<file path="config.mk">
export PLATFORM = asap7
export DESIGN_NAME = rob_multi_commit
export DESIGN_NICKNAME = d
export VERILOG_FILES = /design/src/rtl/rob_multi_commit_pkg.sv /design/src/rtl/rob_commit_sel.sv /design/src/rtl/rob_multi_commit.sv
export SDC_FILE = /design/constraint.sdc
export NUM_CORES = 2
export LEC_CHECK = 0
export BUFFER_PORTS_ARGS = -buffer_cell BUFx2_ASAP7_75t_R
export CAP_MARGIN = 0
export CELL_PAD_IN_SITES_DETAIL_PLACEMENT = 1
export CELL_PAD_IN_SITES_GLOBAL_PLACEMENT = 2
export CORE_MARGIN = 1
export CORE_UTILIZATION = 41
export CORNER = BC
export CTS_CLUSTER_SIZE = 30
export DETAILED_ROUTE_END_ITERATION = 12
export PLACE_DENSITY = 0.89
export SYNTH_ARGS = -nofsm -noshare
export SYNTH_HDL_FRONTEND = slang
export SYNTH_SLANG_ARGS = --single-unit
</file>
<file path="constraint.sdc">
# times in ps, capacitances in fF
create_clock -name clk -period 480 [get_ports clk]
set_input_delay 24 -clock clk [delete_from_list [all_inputs] [get_ports clk]]
set_output_delay 24 -clock clk [all_outputs]
set_load 0.5 [all_outputs]
</file>
<file path="src/rtl/rob_multi_commit_pkg.sv">
// Shared CPU configuration for the reorder buffer: register index width and ROB tag type.
package rob_multi_commit_pkg;

    localparam int REG_IDX_W     = 5;
    localparam int ROB_DEPTH_CFG = 16;
    localparam int ROB_TAG_W     = $clog2(ROB_DEPTH_CFG);

    typedef logic [REG_IDX_W-1:0] reg_idx_t;
    typedef logic [ROB_TAG_W-1:0] rob_tag_t;

endpackage

</file>
<file path="src/rtl/rob_commit_sel.sv">
// Prefix retire selection: walks entries head..head+CW-1 and stops at the first one not ready.
module rob_commit_sel #(
    parameter int DEPTH = 16,
    parameter int CW    = 2,
    parameter int TAG_W = $clog2(DEPTH)
) (
    input  logic [DEPTH-1:0] valid_i,
    input  logic [DEPTH-1:0] done_i,
    input  logic [DEPTH-1:0] exc_i,
    input  logic [TAG_W-1:0] head_i,
    output logic [CW-1:0]    commit_mask_o,
    output logic [TAG_W:0]   retire_cnt_o,
    output logic             head_exc_o
);

    logic             run;
    logic [TAG_W-1:0] idx;

    always_comb begin
        commit_mask_o = '0;
        retire_cnt_o  = '0;
        run           = 1'b1;
        idx           = head_i;
        for (int i = 0; i < CW; i++) begin
            idx              = head_i + TAG_W'(i);
            // Once one slot is blocked, every later slot stays blocked: no gaps.
            run              = run & valid_i[idx] & done_i[idx] & ~exc_i[idx];
            commit_mask_o[i] = run;
            retire_cnt_o     = retire_cnt_o + {{TAG_W{1'b0}}, run};
        end
    end

    assign head_exc_o = valid_i[head_i] & done_i[head_i] & exc_i[head_i];

endmodule

</file>
<file path="src/rtl/rob_multi_commit.sv">
// Reorder buffer with single allocate, single writeback and up to COMMIT_WIDTH in-order retirements.
module rob_multi_commit
    import rob_multi_commit_pkg::*;
#(
    parameter int DATA         = 32,
    parameter int ADDR         = 32,
    parameter int ROB_DEPTH    = ROB_DEPTH_CFG,
    parameter int COMMIT_WIDTH = 2
) (
    input  logic                              clk,
    input  logic                              reset,
    input  logic                              alloc_valid,
    output logic                              alloc_ready,
    input  logic [ADDR-1:0]                   alloc_pc,
    input  reg_idx_t                          alloc_rd,
    output logic [$clog2(ROB_DEPTH)-1:0]      alloc_tag,
    input  logic                              wb_valid,
    input  logic [$clog2(ROB_DEPTH)-1:0]      wb_tag,
    input  logic [DATA-1:0]                   wb_data,
    input  logic                              wb_exc,
    input  logic                              flush_in,
    output logic [COMMIT_WIDTH-1:0]           commit_valid,
    output logic [COMMIT_WIDTH*REG_IDX_W-1:0] commit_rd,
    output logic [COMMIT_WIDTH*DATA-1:0]      commit_data,
    output logic                              exc_valid,
    output logic [ADDR-1:0]                   exc_pc,
    output logic [$clog2(ROB_DEPTH):0]        count
);

    localparam int TAG_W = $clog2(ROB_DEPTH);
    localparam int CNT_W = TAG_W + 1;

    logic [CNT_W-1:0]     head_q, head_d, tail_q, tail_d, count_q, count_d;
    logic [ROB_DEPTH-1:0] valid_q, valid_d, done_q, done_d, exc_q, exc_d;

    logic [ADDR-1:0] pc_q   [ROB_DEPTH];
    reg_idx_t        rd_q   [ROB_DEPTH];
    logic [DATA-1:0] data_q [ROB_DEPTH];

    logic [TAG_W-1:0]        head_idx, tail_idx, ret_idx, slot_idx;
    logic [COMMIT_WIDTH-1:0] commit_mask;
    logic [CNT_W-1:0]        retire_cnt;
    logic                    exc_head, flush_now, alloc_fire, wb_fire;

    assign head_idx   = head_q[TAG_W-1:0];
    assign tail_idx   = tail_q[TAG_W-1:0];
    assign alloc_ready = count_q < CNT_W'(ROB_DEPTH);
    assign alloc_fire = alloc_valid & alloc_ready;
    assign wb_fire    = wb_valid & valid_q[wb_tag];
    assign flush_now  = exc_head | flush_in;

    rob_commit_sel #(
        .DEPTH (ROB_DEPTH),
        .CW    (COMMIT_WIDTH),
        .TAG_W (TAG_W)
    ) u_commit_sel (
        .valid_i       (valid_q),
        .done_i        (done_q),
        .exc_i         (exc_q),
        .head_i        (head_idx),
        .commit_mask_o (commit_mask),
        .retire_cnt_o  (retire_cnt),
        .head_exc_o    (exc_head)
    );

    always_comb begin
        head_d  = head_q;
        tail_d  = tail_q;
        count_d = count_q;
        valid_d = valid_q;
        done_d  = done_q;
        exc_d   = exc_q;
        ret_idx = head_idx;
        if (flush_now) begin
            head_d  = '0;
            tail_d  = '0;
            count_d = '0;
            valid_d = '0;
            done_d  = '0;
            exc_d   = '0;
        end else begin
            if (wb_fire) begin
                done_d[wb_tag] = 1'b1;
                exc_d[wb_tag]  = wb_exc;
            end
            for (int i = 0; i < COMMIT_WIDTH; i++) begin
                ret_idx = head_idx + TAG_W'(i);
                if (commit_mask[i]) valid_d[ret_idx] = 1'b0;
            end
            // Allocation is blocked when full, so the tail slot never collides with a retiring one.
            if (alloc_fire) begin
                valid_d[tail_idx] = 1'b1;
                done_d[tail_idx]  = 1'b0;
                exc_d[tail_idx]   = 1'b0;
            end
            head_d  = head_q + retire_cnt;
            tail_d  = tail_q + CNT_W'(alloc_fire);
            count_d = count_q + CNT_W'(alloc_fire) - retire_cnt;
        end
    end

    always_ff @(posedge clk or posedge reset) begin
        if (reset) begin
            head_q  <= '0;
            tail_q  <= '0;
            count_q <= '0;
            valid_q <= '0;
            done_q  <= '0;
            exc_q   <= '0;
        end else begin
            head_q  <= head_d;
            tail_q  <= tail_d;
            count_q <= count_d;
            valid_q <= valid_d;
            done_q  <= done_d;
            exc_q   <= exc_d;
        end
    end

    always_ff @(posedge clk) begin
        if (alloc_fire && !flush_now) begin
            pc_q[tail_idx] <= alloc_pc;
            rd_q[tail_idx] <= alloc_rd;
        end
        if (wb_fire && !flush_now) data_q[wb_tag] <= wb_data;
    end

    // Payload RAM is not reset, so every payload output is gated by its strobe.
    always_comb begin
        commit_rd   = '0;
        commit_data = '0;
        slot_idx    = head_idx;
        for (int i = 0; i < COMMIT_WIDTH; i++) begin
            slot_idx = head_idx + TAG_W'(i);
            if (commit_mask[i]) begin
                commit_rd[i*REG_IDX_W +: REG_IDX_W] = rd_q[slot_idx];
                commit_data[i*DATA +: DATA]         = data_q[slot_idx];
            end
        end
    end

    assign commit_valid = commit_mask;
    assign exc_valid    = exc_head;
    assign exc_pc       = exc_head ? pc_q[head_idx] : '0;
    assign alloc_tag    = tail_idx;
    assign count        = count_q;

endmodule

</file>
==> flow_summary.yaml <==
floorplanning:
  dieArea_um2: 2370
  rows: 172
  start_util: 0.412
  die_h_um: 48.6
  coreArea_um2: 2160
  num_io_pins: 198
  fp.dieW_um: 48.6
worst_setup_path:
  rr_endpoint: "pc_q[10][10]$_DFFE_PP_"
  end_kind: "output pin"
  reg2reg_from: "head_q[0]$_DFF_PP0_"
  ff2ff_setup_slack_ps: 41
  cp_data_arrival_time_ps: 537
  required_ps: 456
  cp-start-kind: "flop"
  crit_type: "flop to output pin"
  path_max_fanout: 135
  reg2reg_depth: 9
drt:
  via_count: 66100
  routed-wl-m3_mm: 12.0
  wl_m4_mm: 1.97
  drcViolationCount: 0
  ant_nets: 0
  m2_length_mm: 9.20
  vias_per_cell: 8.31
  drt_iter0_drc: 1401
  wl_per_cell_um: 2.98
  drt-total-wl_mm: 23.7
  first_pass_iters: 5
clocking:
  cts_tree: "done"
  htreeDepth: 3
  root_buffer: "BUFx16f"
  cts_buffers: 66
  clock_sinks: 1165
  clkLatencyLatePin_ps: 80
  cts_max_path_buffers: 3
  cts.clk_slew.worst_paths_ps: 13
final_layout:
  layout-drive-gt1-share: 0.325
  fin_nets: 7547
  area_delta_synth_final_pct: 6.61
  regArea_um2: 345
  multiInputGateArea_um2: 473
  fillerInstances: 13500
  diodes: 0
power_and_ir_drop:
  p_switching_w: 0.00253
  peakVddDrop_v: 0.00531
  switching_share: 0.249
  combinationalPowerShare: 0.180
  power_density_nw_per_um2: 10700
  pwr-share-seq: 0.466
  p_leak_nw: 681
  pwr-share-clk: 0.353
  intPower_w: 0.00765
sta:
  timing.fmax_mhz: 1780
  fin_crit_ps: 561
  fin_ws_ps: -80.5
  finalHoldViolCount: 0
  drv_slew: 111
  grt_setup_unrepaired: "true"
  relSlewSlack: -0.489
  tightest_slew_ps: 476
  setup_violations: 19
  finalCritPeriodShare: 1.17
  clock_skew_ps: 11.5
  hold-worst-slack_ps: 10.7
synthesis:
  ys_types: 43
  synth_cells: 7336
  synthArstFlopShare: 0.0524
  yosys_warnings: 1
  synth_area_um2: 892
  synth.yosys.seq_area_share: 0.387
  synth-seq-cells: 1165
  syn_area_per_cell_um2: 0.122
  ys.flop_type: "DFFHQNx1"
place:
  dpl_worst_slack_ps: 31.3
  portBuffers: 197
  place.detailed.hpwl_mm: 13.9
  gp_congestion: 0.572
global_routing:
  grt_max_degree: 171
  overflow: 0
  grtUsageTotal: 0.115
  grt_pass1_wl_mm: 34.9
  grt_pass1_vias: 60600
job:
  maxCapViolations: 0
outcome:
  status: "finished with violations"
  violations: "max-slew violations, negative setup slack"
worst_hold_path:
  worstHoldPathType: "input port to asynchronous set/reset pin"
placed cells by master (no fill, tap or decap), drive strengths merged, types with 2 or more instances in the layout:
cell / n
AND2: 443
AND3: 118
AND4: 9
AND5: 15
AO21: 1197
AO222: 10
AOI21: 73
AOI211: 38
BUF: 780
CKINVDC: 4
DFFASRHQN: 61
DFFHQN: 1104
INV: 523
NAND2: 1005
NOR2: 620
NOR3: 2
OA21: 452
OA211: 623
OA33: 5
OAI21: 44
OR2: 61
OR3: 248
OR4: 4
OR5: 3
TIEHI: 61
XNOR2: 10
layout make-up:
type | count | share of cell area
tap | 431 | 0.0132
inverter | 505 | 0.0235
multi-input combinational | 4986 | 0.498
tie | 61 | 0.00281
sequential | 1165 | 0.363
timing repair buffer | 682 | 0.0606
clock buffer | 98 | 0.0361
clock inverter | 22 | 0.00342
what timing repair did:
| action | 4_1_cts | 5_1_grt |
|---|---|---|
| hold endpoints to repair | 1202 | 0 |
| setup buffers | 4 | 5 |
| pin swaps | 6 | 23 |
| hold buffers | 326 | 0 |
| setup endpoints to repair | 70 | 52 |
| gates cloned | 0 | 4 |
| resized for setup | 5 | 31 |
synth_stat cells, types with 4 or more instances:
library cell	count	area share
BUFx3	95	0.0093
NOR2x1	618	0.061
BUFx6f	19	0.0031
OA211x2	623	0.081
OAI21x1	44	0.0058
AO21x1	1187	0.12
AO21x2	10	0.0011
AND5x1	15	0.0020
INVx1	502	0.025
BUFx4f	6	0.00078
AND2x2	442	0.043
DFFHQNx1	1104	0.36
AOI21x1	73	0.0095
AND3x1	113	0.011
DFFASRHQNx1	61	0.026
OA33x2	5	0.00082
XNOR2x2	10	0.0018
AND4x1	9	0.0010
BUFx2	558	0.046
OA21x2	452	0.052
OR4x1	4	0.00046
OR3x1	248	0.024
NAND2x1	1003	0.098
AO222x2	10	0.0020
AOI211x1	38	0.0075
OR2x2	61	0.0060
worst max path at each step:
| stage | endpoint | cells after the start | slack, ps | from |
|---|---|---|---|---|
| floorplan | count[2]$_DFF_PP0_ | 16 | 79 | head_q[1]$_DFF_PP0_ |
| global placement | pc_q[10][2]$_DFFE_PP_ | 8 | 37 | head_q[0]$_DFF_PP0_ |
| detailed placement | pc_q[10][10]$_DFFE_PP_ | 8 | 31 | head_q[0]$_DFF_PP0_ |
| CTS | commit_data[44] | 10 | 3 | head_q[1]$_DFF_PP0_ |
| global route | commit_data[17] | 12 | -19 | head_q[1]$_DFF_PP0_ |
| finish | exc_pc[25] | 9 | -81 | head_q[1]$_DFF_PP0_ |
flip-flops by register name, summed over array words and instances, names as in the netlist:
signal   cells
count        5
pc_q       512
tail_q       4
done_q      16
exc_q       16
valid_q     16
rd_q        80
head_q       4
data_q     512
layer usage:
layer / vias to the layer above / global-route usage / share of wire
M1: 24700 / - / -
M7: - / 0.000487 / 0.00046
M6: 2 / 0 / 0
M4: 332 / 0.0164 / 0.083
M2: 37800 / 0.273 / 0.39
M5: 2 / 0.0164 / 0.019
M3: 3324 / 0.251 / 0.51
logic make-up (layout without fill, tap and decap cells):
group	count (synthesis)	count (layout)	share of synthesized area
compound gates	2446	2446	0.277
buf+inv	1184	1307	0.0839
other cells	1	61	0.0000490
simple gates	2529	2529	0.250
flops	1165	1165	0.387
xor+xnor	10	10	0.00180
fa+ha+maj	1	1	0.000229
metrics by stage:
step / util / instances / total power, W / TNS (ps) / cell area, um^2
final: 0.439 / 7950 / 0.0102 / -469 / 951
after detailed placement: 0.409 / 7488 / 0.00661 / 0 / 885
after floorplan: - / 7396 / 0.00643 / 0 / 894
after global placement: 0.409 / 7488 / 0.00657 / 0 / 885
after global routing: 0.439 / 7950 / 0.0104 / -192 / 951
after CTS: 0.438 / 7938 / 0.0102 / 0 / 947
critical path: stages (launching register included):
cell	delay [ps]
DFFASRHQNx1	46
BUFx3	21
BUFx10	23
BUFx8	48
NAND2x1	60
OA211x2	27
OR3x1	15
AND3x1	20
OA21x2	18
BUFx2	13
power by group through the flow:
stage	Clock (W)	Sequential (W)	Combinational [W]
2_1_floorplan	0	0.00483	0.00160
3_3_place_gp	0	0.00486	0.00171
3_5_place_dp	0	0.00487	0.00174
4_1_cts	0.00362	0.00475	0.00183
5_1_grt	0.00371	0.00477	0.00193
6_report	0.00359	0.00475	0.00184
Power figures use the tool's default switching activity.
